`config.mk`:
```
export PLATFORM = asap7
export DESIGN_NAME = phy_rx
export DESIGN_NICKNAME = d
export VERILOG_FILES = /design/src/rtl/phy_pkg.sv /design/src/rtl/phy_rx_lane.sv /design/src/rtl/phy_rx.sv
export SDC_FILE = /design/constraint.sdc
export NUM_CORES = 1
export LEC_CHECK = 0
export BUFFER_PORTS_ARGS = -buffer_cell BUFx2_ASAP7_75t_R
export CORE_AREA = 2 2 11.4 11.6
export CORNER = BC
export CTS_CLUSTER_SIZE = 12
export DETAILED_ROUTE_END_ITERATION = 16
export DIE_AREA = 0 0 13.4 13.6
export GPL_TIMING_DRIVEN = 0
export PLACE_DENSITY = 0.77
export RECOVER_POWER = 50
export SYNTH_ARGS = -nofsm -noshare
export SYNTH_HDL_FRONTEND = slang
export SYNTH_HIERARCHICAL = 1
export SYNTH_MINIMUM_KEEP_SIZE = 0
export SYNTH_SLANG_ARGS = --single-unit
```
`constraint.sdc`:
```
# times in ps, capacitances in fF
create_clock -name clk_32f -period 210 [get_ports clk_32f]
set_input_delay 10.5 -clock clk_32f [delete_from_list [all_inputs] [get_ports clk_32f]]
set_output_delay 10.5 -clock clk_32f [all_outputs]
set_load 5 [all_outputs]
```
`src/rtl/phy_pkg.sv`:
```
// phy_pkg -- definitions shared by the two-lane serial PHY (phy_tx / phy_rx).
//   COMMA_BC      : idle / alignment symbol.
//   link_state_t  : link FSM encoding (SEARCH / LOCK / ACTIVE).
//   slot_t        : which byte slot of a word is on the lanes.
//   SLOT_*_LSB    : byte-striping map, i.e. where each lane byte lands in the word.
//   stripe_word() : assembles a 32-bit word from its four lane bytes.
package phy_pkg;

  localparam logic [7:0] COMMA_BC = 8'hBC;

  typedef enum logic [1:0] {
    SEARCH = 2'd0,
    LOCK   = 2'd1,
    ACTIVE = 2'd2
  } link_state_t;

  typedef enum logic {
    SLOT_A = 1'b0,
    SLOT_B = 1'b1
  } slot_t;

  // Slot A carries the upper half-word and slot B the lower half-word.
  // Within each slot, lane 0 carries the more significant byte.
  localparam int SLOT_A_LANE0_LSB = 24;
  localparam int SLOT_A_LANE1_LSB = 16;
  localparam int SLOT_B_LANE0_LSB = 8;
  localparam int SLOT_B_LANE1_LSB = 0;

  function automatic logic [31:0] stripe_word(input logic [7:0] a0, input logic [7:0] a1,
                                              input logic [7:0] b0, input logic [7:0] b1);
    logic [31:0] word;
    word = '0;
    word[SLOT_A_LANE0_LSB +: 8] = a0;
    word[SLOT_A_LANE1_LSB +: 8] = a1;
    word[SLOT_B_LANE0_LSB +: 8] = b0;
    word[SLOT_B_LANE1_LSB +: 8] = b1;
    return word;
  endfunction

endpackage

```
`src/rtl/phy_rx_lane.sv`:
```
// phy_rx_lane -- one receive lane: 8-bit deserializing shift register plus
// comma detector. Bits arrive MSB first; each new bit enters at the LSB.
//   clk_32f  in  : bit clock, one bit per cycle.
//   reset_L  in  : synchronous active-low reset; clears the shift register.
//   serial   in  : serial lane input.
//   rx_byte  out : the last eight bits received (oldest bit in [7]).
//   is_comma out : rx_byte equals COMMA.
module phy_rx_lane
  import phy_pkg::*;
#(
  parameter logic [7:0] COMMA = COMMA_BC
) (
  input  logic       clk_32f,
  input  logic       reset_L,
  input  logic       serial,
  output logic [7:0] rx_byte,
  output logic       is_comma
);

  logic [7:0] shift;

  // NOTE: reset is sampled only on the clock edge (no sensitivity to reset_L),
  // and all state uses non-blocking assignments so every register sees the
  // values from before the edge.
  always_ff @(posedge clk_32f) begin
    if (!reset_L) begin
      shift <= '0;
    end else begin
      shift <= {shift[6:0], serial};
    end
  end

  assign rx_byte  = shift;
  assign is_comma = (shift == COMMA);

endmodule

```
`src/rtl/phy_rx.sv`:
```
// phy_rx -- receive end of the two-lane serial PHY link. Deserializes both
// lanes, aligns to the comma, then rebuilds 32-bit words from byte slots.
//   clk_32f        in     : sole clock, one serial bit per lane per cycle.
//   reset_L        in     : synchronous active-low reset.
//   phy_rx_in_0    in     : serial lane 0, MSB first.
//   phy_rx_in_1    in     : serial lane 1, MSB first, bit-aligned with lane 0.
//   data_out       out 32 : reassembled word, held between strobes.
//   valid_out      out    : one-cycle strobe marking a new data_out.
//   active_out     out    : link locked (FSM in ACTIVE).
//   word_count_out out 16 : saturating count of valid_out pulses; present only
//                           when the macro PHY_RX_WORD_CNT_EN is defined.
module phy_rx
  import phy_pkg::*;
#(
  parameter logic [7:0]  COMMA       = COMMA_BC,
  parameter int unsigned LOCK_COMMAS = 4  // legal range 1..15
) (
  input  logic        clk_32f,
  input  logic        reset_L,
  input  logic        phy_rx_in_0,
  input  logic        phy_rx_in_1,
  output logic [31:0] data_out,
  output logic        valid_out,
  output logic        active_out
`ifdef PHY_RX_WORD_CNT_EN
  ,
  output logic [15:0] word_count_out
`endif
);

  localparam logic [3:0] LOCK_TARGET = 4'(LOCK_COMMAS);

  logic [7:0]  byte_0, byte_1;
  logic        comma_0, comma_1;
  logic        both_comma, boundary, word_done;

  link_state_t state;
  slot_t       phase;
  logic [2:0]  bit_cnt;
  logic [3:0]  comma_cnt;
  logic [7:0]  slot_a_0, slot_a_1;

  phy_rx_lane #(.COMMA(COMMA)) u_lane_0 (
    .clk_32f (clk_32f),
    .reset_L (reset_L),
    .serial  (phy_rx_in_0),
    .rx_byte (byte_0),
    .is_comma(comma_0)
  );

  phy_rx_lane #(.COMMA(COMMA)) u_lane_1 (
    .clk_32f (clk_32f),
    .reset_L (reset_L),
    .serial  (phy_rx_in_1),
    .rx_byte (byte_1),
    .is_comma(comma_1)
  );

  // A full byte sits in both shift registers when the counter reads 7; the
  // counter wraps to 0 on that same edge, so loading 0 on a SEARCH match makes
  // the matching cycle behave exactly like a byte boundary.
  assign both_comma = comma_0 & comma_1;
  assign boundary   = (bit_cnt == 3'd7);
  assign word_done  = (state == ACTIVE) && boundary && (phase == SLOT_B);

  always_ff @(posedge clk_32f) begin
    if (!reset_L) begin
      state      <= SEARCH;
      phase      <= SLOT_A;
      bit_cnt    <= '0;
      comma_cnt  <= '0;
      slot_a_0   <= '0;
      slot_a_1   <= '0;
      data_out   <= '0;
      valid_out  <= 1'b0;
      active_out <= 1'b0;
    end else begin
      bit_cnt <= bit_cnt + 3'd1;
      // NOTE: the strobe defaults low every cycle and is raised only in the
      // cycle a word completes, which makes it a single-cycle pulse.
      valid_out <= 1'b0;

      case (state)
        SEARCH: begin
          if (both_comma) begin
            bit_cnt   <= '0;
            comma_cnt <= 4'd1;
            if (LOCK_TARGET == 4'd1) begin
              state      <= ACTIVE;
              active_out <= 1'b1;
            end else begin
              state <= LOCK;
            end
          end
        end

        LOCK: begin
          if (boundary) begin
            if (both_comma) begin
              comma_cnt <= comma_cnt + 4'd1;
              if (comma_cnt + 4'd1 == LOCK_TARGET) begin
                state      <= ACTIVE;
                active_out <= 1'b1;
              end
            end else begin
              // One-lane comma or data: alignment is not trusted.
              state     <= SEARCH;
              comma_cnt <= '0;
            end
          end
        end

        ACTIVE: begin
          if (boundary) begin
            if (phase == SLOT_A) begin
              // A comma pair in slot A is idle; a word never starts with one.
              if (!both_comma) begin
                slot_a_0 <= byte_0;
                slot_a_1 <= byte_1;
                phase    <= SLOT_B;
              end
            end else begin
              data_out  <= stripe_word(slot_a_0, slot_a_1, byte_0, byte_1);
              valid_out <= 1'b1;
              phase     <= SLOT_A;
            end
          end
        end

        default: begin
          state <= SEARCH;
        end
      endcase
    end
  end

`ifdef PHY_RX_WORD_CNT_EN
  always_ff @(posedge clk_32f) begin
    if (!reset_L) begin
      word_count_out <= '0;
    end else if (word_done && (word_count_out != 16'hFFFF)) begin
      word_count_out <= word_count_out + 16'd1;
    end
  end
`else
  logic unused_word_done;
  assign unused_word_done = word_done;
`endif

endmodule

```
---- Yosys cells after proc, flatten, opt, wreduce, memory -nomap -nowiden ----
Cells that the tools add are included.
word-level totals
  input bits .............................. 4
  bits in registers ....................... 76
cells by class
  $add $sub $neg .......................... 2
  bitwise operators ....................... 4
  equal/unequal tests ..................... 9
  muxes and demuxes ....................... 14
  reductions and logical operators ........ 9
operator list
  operator               number
  $eq A8 B8 Y1 const B   2
  $mux W4                3
  $reduce_and A4 Y1      3
  $reduce_and A3 Y1      3
  $mux W2                4
  $pmux W4 S2            1
  $mux W3                2
  $pmux W2 S3            1
  $add A4 B1 Y4 const B  1
  $eq A4 B3 Y1 const B   1
  $ne A2 B2 Y1 const B   2
  $add A3 B1 Y3 const B  1
  $eq A3 B3 Y1 const B   1
  $mux W1                3
  $ne A3 B3 Y1 const B   1
  $not A1 Y1             3
  $eq A2 B1 Y1 const B   1
  $eq A2 B2 Y1 const B   1
  $logic_not A2 Y1       1
  $reduce_and A2 Y1      1
  $reduce_bool A2 Y1     1
  $and A1 B1 Y1          1

---- Logic depth before layout (Yosys ltp) ----
Gate-level depths: netlist of run 1.
  depth in word-level cells ............... 6
  depth in mapped cells ................... 8
  gate-level depth less buffers ........... 6

---- Modules after synthesis ----
The synthesis of run 1 kept the hierarchy.
modules (own cells, without submodules)
  module       area an instance (sq um)  cells each  sequential area each (sq um)  times used
  phy_rx       36.188                    275         17.496                        1
  phy_rx_lane  4.010                     28          2.333                         2

---- Worst setup path before layout of run 1 ----
No wires, ideal clock.
  path type ............................... register to register
  start ................................... register u_lane_0.shift[6], in the netlist u_lane_0/rx_byte[6]
  end ..................................... register slot_a_1[5]
  library setup time ...................... 15.2 ps
  arrival time ............................ 188.7 ps
  buffers on the path ..................... 2
  stages on the path, launching flop included .. 9
  clock period less this slack ............ 203.9 ps
  slack ................................... 6.1 ps
  cells stage by stage .................... DFFHQNx1 > AND2x4 > AND5x2 > AND2x2 > OR5x1 > BUFx3 > BUFx6f > NAND2x1 > OA211x2
on the way
  word-level cells in the longest chain between the ends .. 4
RTL lines
  element                             RTL line           text
  start: declaration                  phy_rx_lane.sv:20  logic [7:0] shift;
  start signal: assignment            phy_rx_lane.sv:29  shift <= {shift[6:0], serial};
  $eq A8 B8 Y1                        phy_rx_lane.sv:34  assign is_comma = (shift == COMMA);
  net comma_0                         phy_rx.sv:34       logic comma_0, comma_1;
  $and A1 B1 Y1                       phy_rx.sv:62       assign both_comma = comma_0 & comma_1;
  $not A1 Y1 (no source line)         -
  $reduce_and A4 Y1 (no source line)  -
  end signal: assignment              phy_rx.sv:119      slot_a_1 <= byte_1;
  end: declaration                    phy_rx.sv:41       logic [7:0] slot_a_0, slot_a_1;
The timed path passes the listed nets, and every way through them passes these cells.
A chain may end at the register's enable or synchronous reset.

---- Final worst setup path of run 1 ----
  start ................................... register u_lane_1.shift[6], in the netlist u_lane_1/rx_byte[6]
  end ..................................... register slot_a_1[3]
on the way
  word-level cells in the longest chain between the ends .. 4
RTL lines
  element                             RTL line
  start: declaration                  phy_rx_lane.sv:20
  start signal: assignment            phy_rx_lane.sv:29
  $eq A8 B8 Y1                        phy_rx_lane.sv:34
  net comma_1                         phy_rx.sv:34
  $and A1 B1 Y1                       phy_rx.sv:62
  $not A1 Y1 (no source line)         -
  $reduce_and A4 Y1 (no source line)  -
The timed path passes the listed nets, and every way through them passes these cells.

==> results.yml, run 1 <==
pwr:
  vdd_drop_max_uv: 5350
  total_power_uw: 996.5
  p_leak_uw: 0.03663
  p_per_area_nw_per_um2: 18890
sta:
  hold_viol_final: 0
  fin_crit_ps: 205.7
  layout_setup_ws_ps: 4.331
  tightestPinTransition_ps: 47.72
  finalSetupViolations: 0
  fmax_mhz: 4862
  holdWs_ps: 1.343
  setup_tns_ps: 0
  clock_skew_ps: 4.256
  rsz0062_at_grt: "false"
  relSlewSlack: 0.8509
  period_share: 0.9794
  drv_slew: 0
synth:
  synth_nets: 335
  synth_seq_area_share: 0.5013
  synth-xor-area-share: 0.003628
  synth-simple-area-share: 0.2094
  yosys_warnings: 34
  synth_comb_area_leader: "simple AND/OR/NAND/NOR gates"
  syn_area_per_cell_um2: 0.1336
  synth.top_cells.by_area: "DFFHQNx1 (50%), OA211x2 (13%), NAND2x1 (9.9%)"
  synthCells: 331
  synth_area_um2: 44.21
  ys_ff_latch: 76
  yosys.area.top_type_share: 0.5013
  synth-compound-area-share: 0.1692
  synth_top_area_cell: "DFFHQNx1"
  synth.distinct_cells: 27
  synth_adder_area_share: 0
floorplanning:
  die-height_um: 13.60
  coreArea_um2: 85.76
  die_x_um: 13.40
  top_level_ports: 38
  dieArea_um2: 182.2
  rows: 34
  start_util: 0.5155
critical_path:
  critPathTopFamily: "simple AND/OR/NAND/NOR gates"
  cp_max_fo: 7
  r2r-end: "slot_a_1[3]$_SDFFE_PN0P_"
  rr_startpoint: "u_lane_1/rx_byte[6]$_SDFF_PN0_"
  start_kind: "flip-flop"
  path_common_cell: "BUFx6f"
  slowest_stage: "DFFHQNx1"
  crit_arrival_ps: 245
  r2r_slack_ps: 4
  critPathCaptureType: "flip-flop"
  cp_slowest_stage_delay_ps: 44
  critPathKind: "flip-flop to flip-flop"
  r2r_cells: 8
  cp.buffers_inverters: 2
  required_ps: 249
  crit_path_cell_trace: "AND2x4 -> AND5x2 -> AND2x2 -> OR5x1 -> BUFx6f -> BUFx6f -> NAND2x1 -> OA211x2"
clock_tree:
  htreeDepth: 3
  cts_buffers: 9
  cts_sinks: 76
  clk_pin_slew_ps: 30
  cts_tree: "done"
  clock_latency_ps: 48
  ctsLongestPathBuffers: 2
  cts_root_buf: "BUFx2"
place:
  place_hpwl_um: 559.9
  io_buffers: 37
  routabilityCongestion: 0.5484
  pre_cts_slack_ps: -2.413
drt:
  postRouteAntennaNets: 0
  m2Wirelength_um: 319
  wl_m4_um: 77
  firstDrtPassIters: 4
  wl_per_cell_um: 1.640
  drtIter0Drc: 37
  wirelength_um: 771
  wl_m3_um: 356
  drc_errors: 0
  vias: 2811
  viasPerCell: 5.981
global_routing:
  gr-total-overflow: 0
  grt_pass1_vias: 2671
  grt_pass1_wl_um: 1253
  grt_max_degree: 19
  track_usage: 0.05305
layout:
  utilization: 0.6151
  antenna_cells: 0
  multi_input_area_um2: 16.90
  drive_gt1_frac: 0.4353
  regArea_um2: 22.18
  fin_nets: 401
  syn2layout_area_growth_pct: 19.33
  fill_cells: 454
min_path:
  hp-start: "reset_L"
  hold_class: "input port to flip-flop"
  holdPathStages: 3
  hold-path-endpoint: "u_lane_0/rx_byte[4]$_SDFF_PN0_"
outcome:
  outcome: "finished, final reports clean"
job:
  drv_cap: 0
[per-stage QoR]
step / instance area [um^2] / instances
4_1_cts: 51.74 / 460
6_report: 52.75 / 470
3_3_place_gp: 48.89 / 436
3_5_place_dp: 48.89 / 436
5_1_grt: 52.75 / 470
2_1_floorplan: 44.21 / 331
[per-layer routing]
layer / vias to the layer above / GRT usage / share of wire
M7: - / 0 / 0
M6: 0 / 0 / 0
M5: 0 / 0.01649 / 0.022
M4: 26 / 0.02261 / 0.10
M3: 142 / 0.1027 / 0.46
M2: 1463 / 0.1166 / 0.41
M1: 1180 / - / -
[synthesized netlist by cell type (all sizes together)]
cell type,n
OAI22,1
AOI22,1
OA21,7
OR4,2
INV,72
AND5,3
AND2,23
NAND3,1
AO21,2
OA211,49
AND3,6
NOR3,1
OAI21,3
OR5,1
BUF,20
AOI21,2
DFFHQN,76
NOR2,6
XOR2,1
OR3,4
NAND2,50
[flip-flops by register name (all words and copies together) (netlist names)]
signal / flops
phase: 1
state: 2
active_out: 1
slot_a_0: 8
data_out: 32
comma_cnt: 4
slot_a_1: 8
bit_cnt: 3
u_lane_0/rx_byte: 8
valid_out: 1
u_lane_1/rx_byte: 8
[power by group]
group	leakage [uW]	internal [uW]	total [uW]	switching [uW]
clock	0.00163	201	415	213
combinational	0.0225	15.8	31.7	15.9
sequential	0.0126	546	550	3.70
total	0.0366	764	997	233
[placed cells by master (no fill, tap or decap)]
cell type | netlist | layout
AND2x2 | 21 | 21
AND2x4 | 2 | 2
AND3x1 | 6 | 6
AND5x1 | 1 | 1
AND5x2 | 2 | 2
AO21x1 | 2 | 2
AOI21x1 | 2 | 2
AOI22x1 | 1 | 1
BUFx12f | 0 | 1
BUFx2 | 9 | 62
BUFx24 | 0 | 2
BUFx3 | 5 | 14
BUFx6f | 6 | 7
CKINVDCx5p33 | 0 | 1
DFFHQNx1 | 76 | 75
DFFHQNx2 | 0 | 1
INVx1 | 70 | 72
INVx3 | 0 | 3
INVx5 | 0 | 1
NAND2x1 | 50 | 50
NAND3x1 | 1 | 1
NOR2x1 | 6 | 6
NOR3x1 | 1 | 1
OA211x2 | 49 | 49
OA21x2 | 7 | 7
OAI21x1 | 3 | 3
OAI22x1 | 1 | 1
OR3x1 | 3 | 3
OR3x2 | 1 | 1
OR4x1 | 2 | 2
OR5x1 | 1 | 1
XOR2x2 | 1 | 1
[cell type report]
| type | instances | area share |
|---|---|---|
| Sequential cell | 76 | 0.4204 |
| Clock buffer | 11 | 0.02902 |
| Multi-Input combinational cell | 163 | 0.3203 |
| Clock inverter | 5 | 0.01216 |
| Buffer | 20 | 0.04063 |
| Tap cell | 68 | 0.03759 |
| Inverter | 72 | 0.05970 |
| Timing Repair Buffer | 55 | 0.08015 |
[worst register-to-register path, stage by stage (launching register included)]
cell and delay [ps]:
DFFHQNx1 44, AND2x4 18, AND5x2 24, AND2x2 18
OR5x1 31, BUFx6f 18, BUFx6f 16, NAND2x1 9
OA211x2 20
[kinds of logic (layout without fill, tap and decap cells)]
logic type      after synthesis  count (layout)
flops                        76              76
compound gates               65              65
xor+xnor                      1               1
buf+inv                      92             163
simple gates                 97              97
[timing repair]
item	4_1_cts	5_1_grt
cloned	1	0
setup buffers	0	10
pin swaps	0	3
endpoints found under the setup margin	10	18
hold buffers	7	0
gates resized for setup	3	3
hold endpoints to repair	16	0
[how the worst max path moves through the flow]
| stage | depth (start not counted) | from | slack [ps] | end |
|---|---|---|---|---|
| finish | 8 | u_lane_1/rx_byte[6]$_SDFF_PN0_ | 4 | slot_a_1[3]$_SDFFE_PN0P_ |
| global route | 8 | u_lane_1/rx_byte[6]$_SDFF_PN0_ | 0.4 | slot_a_1[3]$_SDFFE_PN0P_ |
| CTS | 8 | u_lane_1/rx_byte[6]$_SDFF_PN0_ | 0.8 | slot_a_0[6]$_SDFFE_PN0P_ |
| detailed placement | 8 | u_lane_0/rx_byte[6]$_SDFF_PN0_ | -2 | slot_a_1[3]$_SDFFE_PN0P_ |
| global placement | 8 | u_lane_1/rx_byte[6]$_SDFF_PN0_ | -2 | slot_a_1[3]$_SDFFE_PN0P_ |
| floorplan | 8 | u_lane_0/rx_byte[6]$_SDFF_PN0_ | 6 | slot_a_1[5]$_SDFFE_PN0P_ |
Power figures use the tool's default switching activity.
==> run 2: changes to the inputs <==
--- a/config.mk
+++ b/config.mk
@@ -6,13 +6,13 @@
 export NUM_CORES = 1
 export LEC_CHECK = 0
 export BUFFER_PORTS_ARGS = -buffer_cell BUFx2_ASAP7_75t_R
-export CORE_AREA = 2 2 11.4 11.6
+export CORE_AREA = 2 2 10.5 10.7
 export CORNER = BC
 export CTS_CLUSTER_SIZE = 12
 export DETAILED_ROUTE_END_ITERATION = 16
-export DIE_AREA = 0 0 13.4 13.6
+export DIE_AREA = 0 0 12.5 12.7
 export GPL_TIMING_DRIVEN = 0
-export PLACE_DENSITY = 0.77
+export PLACE_DENSITY = 0.87
 export RECOVER_POWER = 50
 export SYNTH_ARGS = -nofsm -noshare
 export SYNTH_HDL_FRONTEND = slang
==> constraint.sdc (replaced) <==
# times in ps, capacitances in fF
create_clock -name clk_32f -period 240 [get_ports clk_32f]
set_input_delay 12 -clock clk_32f [delete_from_list [all_inputs] [get_ports clk_32f]]
set_output_delay 12 -clock clk_32f [all_outputs]
set_load 5 [all_outputs]
==> run 2 against run 1 <==
Net effect:
- non-clock buffer count is 11 lower
- clock-buffer cell count increased by 4
- clock power down 18%
- worst setup slack improved by 19 ps
- critical endpoint is now slot_a_0[7]$_SDFFE_PN0P_
- worst hold slack improved by 3.3 ps
- maximum frequency down 5.1%
- sequential cell count unchanged
- die area decreased by 13%
- design area decreased by 3.5%
- first-iteration DRC count grew 73%
- via count shrank 4.1%
- largest cell class unchanged
- highest routed layer unchanged
- largest power group unchanged
==> results.yml, run 2 (synthesis gave the netlist of run 1 again) <==
floorplanning:
  die-height_um: 12.70
  rows: 31
  dieArea_um2: 158.8
  top_level_ports: 38
  start_util: 0.6270
  die_x_um: 12.50
  coreArea_um2: 70.51
global_routing:
  grt_pass1_wl_um: 1214
  gr-total-overflow: 0
  track_usage: 0.05862
  grt_max_degree: 19
  grt_pass1_vias: 2560
clock_tree:
  cts_setup_buffers: 0
  clock_latency_ps: 46
  ctsResizeCount: 0
  htreeDepth: 3
  cts_sinks: 76
  cts_tree: "done"
  cts_buffers: 9
  cts_root_buf: "BUFx2"
  clk_pin_slew_ps: 27
  ctsLongestPathBuffers: 2
sta:
  drv_slew: 0
  hold_viol_final: 0
  clock_skew_ps: 4.154
  relSlewSlack: 0.8591
  fmax_mhz: 4615
  finalSetupViolations: 0
  tightestPinTransition_ps: 45.08
  period_share: 0.9029
  holdWs_ps: 4.691
  rsz0062_at_grt: "false"
  fin_crit_ps: 216.7
  setup_tns_ps: 0
pwr:
  vdd_drop_max_uv: 4623
  p_per_area_nw_per_um2: 16620
  p_leak_uw: 0.03419
layout:
  drive_gt1_frac: 0.4143
  syn2layout_area_growth_pct: 15.10
  fin_nets: 390
  layout_commonest_cell: "DFFHQNx1"
  antenna_cells: 0
  stdcell_area_um2: 50.88
  max_flop_register: "data_out"
  largest_reg_flops: 32
  layout_common_cells: "DFFHQNx1 (76), INVx1 (72), BUFx2 (62)"
drt:
  wl_per_cell_um: 1.611
  drc_errors: 0
  drtIter0Drc: 64
  firstDrtPassIters: 5
  wirelength_um: 730
  vias: 2695
  postRouteAntennaNets: 0
  viasPerCell: 5.949
outcome:
  outcome: "finished, final reports clean"
critical_path:
  cp_max_fo: 10
  crit_arrival_ps: 255
  rr_startpoint: "u_lane_1/rx_byte[6]$_SDFF_PN0_"
  critPathCaptureType: "flip-flop"
  r2r_cells: 8
  r2r_slack_ps: 23
  r2r-end: "slot_a_0[7]$_SDFFE_PN0P_"
  critPathKind: "flip-flop to flip-flop"
  required_ps: 278
  start_kind: "flip-flop"
place:
  routabilityCongestion: 0.5184
  place_area_um2: 48.71
  place_hpwl_um: 551.6
  io_buffers: 37
min_path:
  holdPathStages: 3
  hold-path-endpoint: "u_lane_0/rx_byte[4]$_SDFF_PN0_"
  hold_class: "input port to flip-flop"
  hp-start: "reset_L"
job:
  drv_cap: 0
run 2: worst max-delay path by stage:
stage / startpoint / end / depth (start not counted) / slack, ps
floorplan: u_lane_0/rx_byte[6]$_SDFF_PN0_ / slot_a_1[5]$_SDFFE_PN0P_ / 8 / 36
global placement: u_lane_0/rx_byte[6]$_SDFF_PN0_ / slot_a_1[4]$_SDFFE_PN0P_ / 8 / 30
detailed placement: u_lane_1/rx_byte[5]$_SDFF_PN0_ / slot_a_1[1]$_SDFFE_PN0P_ / 8 / 28
CTS: u_lane_1/rx_byte[6]$_SDFF_PN0_ / slot_a_1[1]$_SDFFE_PN0P_ / 8 / 28
global route: u_lane_1/rx_byte[6]$_SDFF_PN0_ / slot_a_1[0]$_SDFFE_PN0P_ / 8 / 20
finish: u_lane_1/rx_byte[6]$_SDFF_PN0_ / slot_a_0[7]$_SDFFE_PN0P_ / 8 / 23
run 2: where the power goes:
part / internal [uW] / total (uW) / switching (uW)
logic: 12.2 / 25.1 / 13.0
clock network: 175 / 340 / 164
registers: 478 / 481 / 3.45
total: 665 / 846 / 181
run 2: area by class of cell:
class	count	area, um^2
flip-flops and latches	76	22.16
fillers	376	19.62
multi-input cells	163	16.72
repair buffers	44	3.208
inverters	72	3.149
plain buffers	20	1.968
well taps	62	1.808
clock buffers	15	1.793
clock inverters	1	0.07290
run 2: worst max-delay path, cell delays in order (launching register included):
cell and delay [ps]:
DFFHQNx1 43, AND2x4 18, AND5x1 25, AND2x2 20, OR5x1 32, BUFx3 19, BUFx6f 19, NAND2x1 9
OA211x2 20
run 2: stage by stage:
stage	total power (uW)	setup WS, ps	std cells	util
after floorplan	518.0	36.07	331	-
after global placement	522.8	29.98	430	0.6909
after detailed placement	523.2	27.97	430	0.6909
after CTS	847.3	28.21	453	0.7246
after global routing	863.5	20.34	453	0.7217
final	845.7	23.31	453	0.7217
run 2: what timing repair did:
item,CTS,global route
hold buffers,7,0
endpoints found under the hold margin,16,0
endpoints found under the setup margin,0,0
run 2: layer usage:
layer  routed length, um  vias up  GRT usage  part of all wire
M1                     -     1158          -                 -
M2                   306     1379     0.1354              0.42
M3                   333      135     0.1107              0.46
M4                    70       23    0.01963             0.096
M5                    19        0    0.02057             0.026
M6                     0        0          0                 0
M7                     0        -          0                 0
==> run 3: changes to the inputs <==
--- a/config.mk
+++ b/config.mk
@@ -5,14 +5,15 @@
 export SDC_FILE = /design/constraint.sdc
 export NUM_CORES = 1
 export LEC_CHECK = 0
+export ABC_AREA = 1
 export BUFFER_PORTS_ARGS = -buffer_cell BUFx2_ASAP7_75t_R
-export CORE_AREA = 2 2 10.5 10.7
+export CORE_AREA = 2 2 11 11.2
 export CORNER = BC
 export CTS_CLUSTER_SIZE = 12
 export DETAILED_ROUTE_END_ITERATION = 16
-export DIE_AREA = 0 0 12.5 12.7
+export DIE_AREA = 0 0 13 13.2
 export GPL_TIMING_DRIVEN = 0
-export PLACE_DENSITY = 0.87
+export PLACE_DENSITY = 0.88
 export RECOVER_POWER = 50
 export SYNTH_ARGS = -nofsm -noshare
 export SYNTH_HDL_FRONTEND = slang
==> run 3 against run 2 <==
Net effect:
- non-clock buffer count up 1
- worst hold slack lost 0.54 ps
- synthesized cell count grew 18%
- global-route usage grew 0.14 points
- clock-buffer cell count fell by 1
- sequential cell count did not move
- utilization down 0.28 points
- critical path depth up 2
- area after synthesis grew 14%
- register-to-register slack better by 14 ps
==> results.yml, run 3 <==
outcome:
  outcome: "finished, final reports clean"
synth:
  ys_ff_latch: 76
  async_flop_share: 0
  synth_comb_area_leader: "simple AND/OR/NAND/NOR gates"
  synth_most_common_cell: "DFFHQNx1"
  synthCells: 391
  synth-simple-area-share: 0.3035
  synth-compound-area-share: 0.1543
  yosys-top-cells-count: "DFFHQNx1 (76), INVx1 (59), NOR2x1 (58)"
  yosys_warnings: 34
  synth.top_cells.by_area: "DFFHQNx1 (44%), NOR2x1 (10%), OAI21x1 (9.2%)"
  synth_nets: 395
  yosys.area.top_type_share: 0.4393
  synth_adder_area_share: 0
  synth-xor-area-share: 0.009538
  syn_area_per_cell_um2: 0.1290
  synthFlopType: "DFFHQNx1"
  synth_seq_area_share: 0.4393
  synth.distinct_cells: 26
  synth_top_area_cell: "DFFHQNx1"
  synth_area_um2: 50.45
critical_path:
  critPathCaptureType: "flip-flop"
  cp_max_fo: 10
  critPathKind: "flip-flop to flip-flop"
  required_ps: 278
  crit_arrival_ps: 241
  start_kind: "flip-flop"
pwr:
  p_leak_uw: 0.03493
  vdd_drop_max_uv: 4478
  p_per_area_nw_per_um2: 14550
clock_tree:
  cts_setup_buffers: 0
  ctsLongestPathBuffers: 2
  cts_root_buf: "BUFx2"
  clk_pin_slew_ps: 27
  htreeDepth: 3
  cts_tree: "done"
  clock_latency_ps: 47
  cts_sinks: 76
  cts_buffers: 9
floorplanning:
  top_level_ports: 38
  start_util: 0.6354
  rows: 33
  coreArea_um2: 79.39
  dieArea_um2: 171.6
  die_x_um: 13
  die-height_um: 13.20
layout:
  layout_common_cells: "DFFHQNx1 (76), BUFx2 (69), INVx1 (59), NOR2x1 (59), OAI21x1 (40)"
  fill_cells: 384
  antenna_cells: 0
  regArea_um2: 22.16
  largest_reg_flops: 32
  fin_nets: 451
  syn2layout_area_growth_pct: 13.12
  max_flop_register: "data_out"
  drive_gt1_frac: 0.3053
  multi_input_area_um2: 23.40
  layout_commonest_cell: "DFFHQNx1"
sta:
  clock_skew_ps: 4.197
  tightestPinTransition_ps: 57.84
  drv_slew: 0
  relSlewSlack: 0.8192
  finalSetupViolations: 0
  fmax_mhz: 4928
  holdWs_ps: 4.152
  fin_crit_ps: 202.9
  rsz0062_at_grt: "false"
  period_share: 0.8456
  hold_viol_final: 0
  setup_tns_ps: 0
global_routing:
  track_usage: 0.06004
  grt_pass1_wl_um: 1358
  grt_pass1_vias: 2997
  gr-total-overflow: 0
  grt_max_degree: 13
job:
  drv_cap: 0
place:
  io_buffers: 37
  routabilityCongestion: 0.5820
  place_hpwl_um: 626
drt:
  firstDrtPassIters: 2
  wirelength_um: 799
  vias: 3086
  drc_errors: 0
  viasPerCell: 5.958
  drtIter0Drc: 97
  wl_per_cell_um: 1.542
  postRouteAntennaNets: 0
min_path:
  hold_class: "input port to flip-flop"
## run 3: changes by cell type after synthesis, moves of 6 or more
cell / previous run / this run
OA211x2: 49 / 0
OR4x1: 2 / 17
NAND2x1: 50 / 28
OA21x2: 7 / 0
AOI21x1: 2 / 26
OAI21x1: 3 / 40
INVx1: 70 / 59
NAND2x2: 0 / 6
NOR2x1: 6 / 58
AND2x2: 21 / 38
NOR2x2: 0 / 8
## run 3: path summary, 6_finish.rpt
| check | start | cells past startpoint | slack [ps] | end |
|---|---|---|---|---|
| max | u_lane_1/rx_byte[1]$_SDFF_PN0_ | 10 | 37 | slot_a_1[1]$_SDFFE_PN0P_ |
| min | reset_L | 4 | 4 | u_lane_1/rx_byte[0]$_SDFF_PN0_ |
| max reg2reg | u_lane_1/rx_byte[1]$_SDFF_PN0_ | 10 | 37 | slot_a_1[1]$_SDFFE_PN0P_ |
| min reg2reg | active_out$_SDFFE_PN0P_ | 1 | 37 | active_out$_SDFFE_PN0P_ |
## run 3: final cells by class
type	instances	area share
multi-input cells	231	0.4101
flip-flops and latches	76	0.3883
inverters	64	0.05135
repair buffers	45	0.05749
clock buffers	14	0.02504
clock inverters	2	0.003066
plain buffers	20	0.03091
well taps	66	0.03373
## run 3: layer usage
| metal | wire length [um] | global-route usage |
|---|---|---|
| M2 | 312 | 0.1301 |
| M3 | 391 | 0.1181 |
| M4 | 74 | 0.02862 |
| M5 | 20 | 0.01629 |
| M6 | 0 | 0 |
| M7 | 0 | 0 |
## run 3: repair_timing
action	4_1_cts	5_1_grt
resized for setup	0	0
hold endpoints to repair	16	0
hold buffers	8	0
## run 3: power by group
group / total, uW / switching (uW) / internal [uW]
logic: 44.0 / 27.4 / 16.6
clock network: 304 / 167 / 137
registers: 482 / 4.88 / 478
total: 830 / 199 / 631
## run 3: per-stage QoR
stage	setup slack, ps	std cells	util	total power, uW	area [um^2]
after floorplan	52.33	391	-	537.7	50.45
after global placement	42.37	494	0.6937	542.8	55.07
after detailed placement	38.87	494	0.6937	543.3	55.07
after CTS	40.40	518	0.7212	833.0	57.26
after global routing	28.87	518	0.7188	850.4	57.07
final	37.06	518	0.7188	830.0	57.07
## run 3: logic make-up after synthesis
logic type,after synthesis
and+or+nand+nor,161
buffers and inverters,84
DFF,76
AOI/OAI and AO/OA,67
xor gates and xnor gates,3
## run 3: critical path, stage by stage, from the launching register on
cell and delay [ps]:
DFFHQNx1 50, INVx4 11, NOR2x1 9, NAND2x1 14, NOR2x2 11, AND2x2 21
NOR2x1 13, NAND2x2 11, BUFx2 24, AND2x2 20, NOR2x1 8
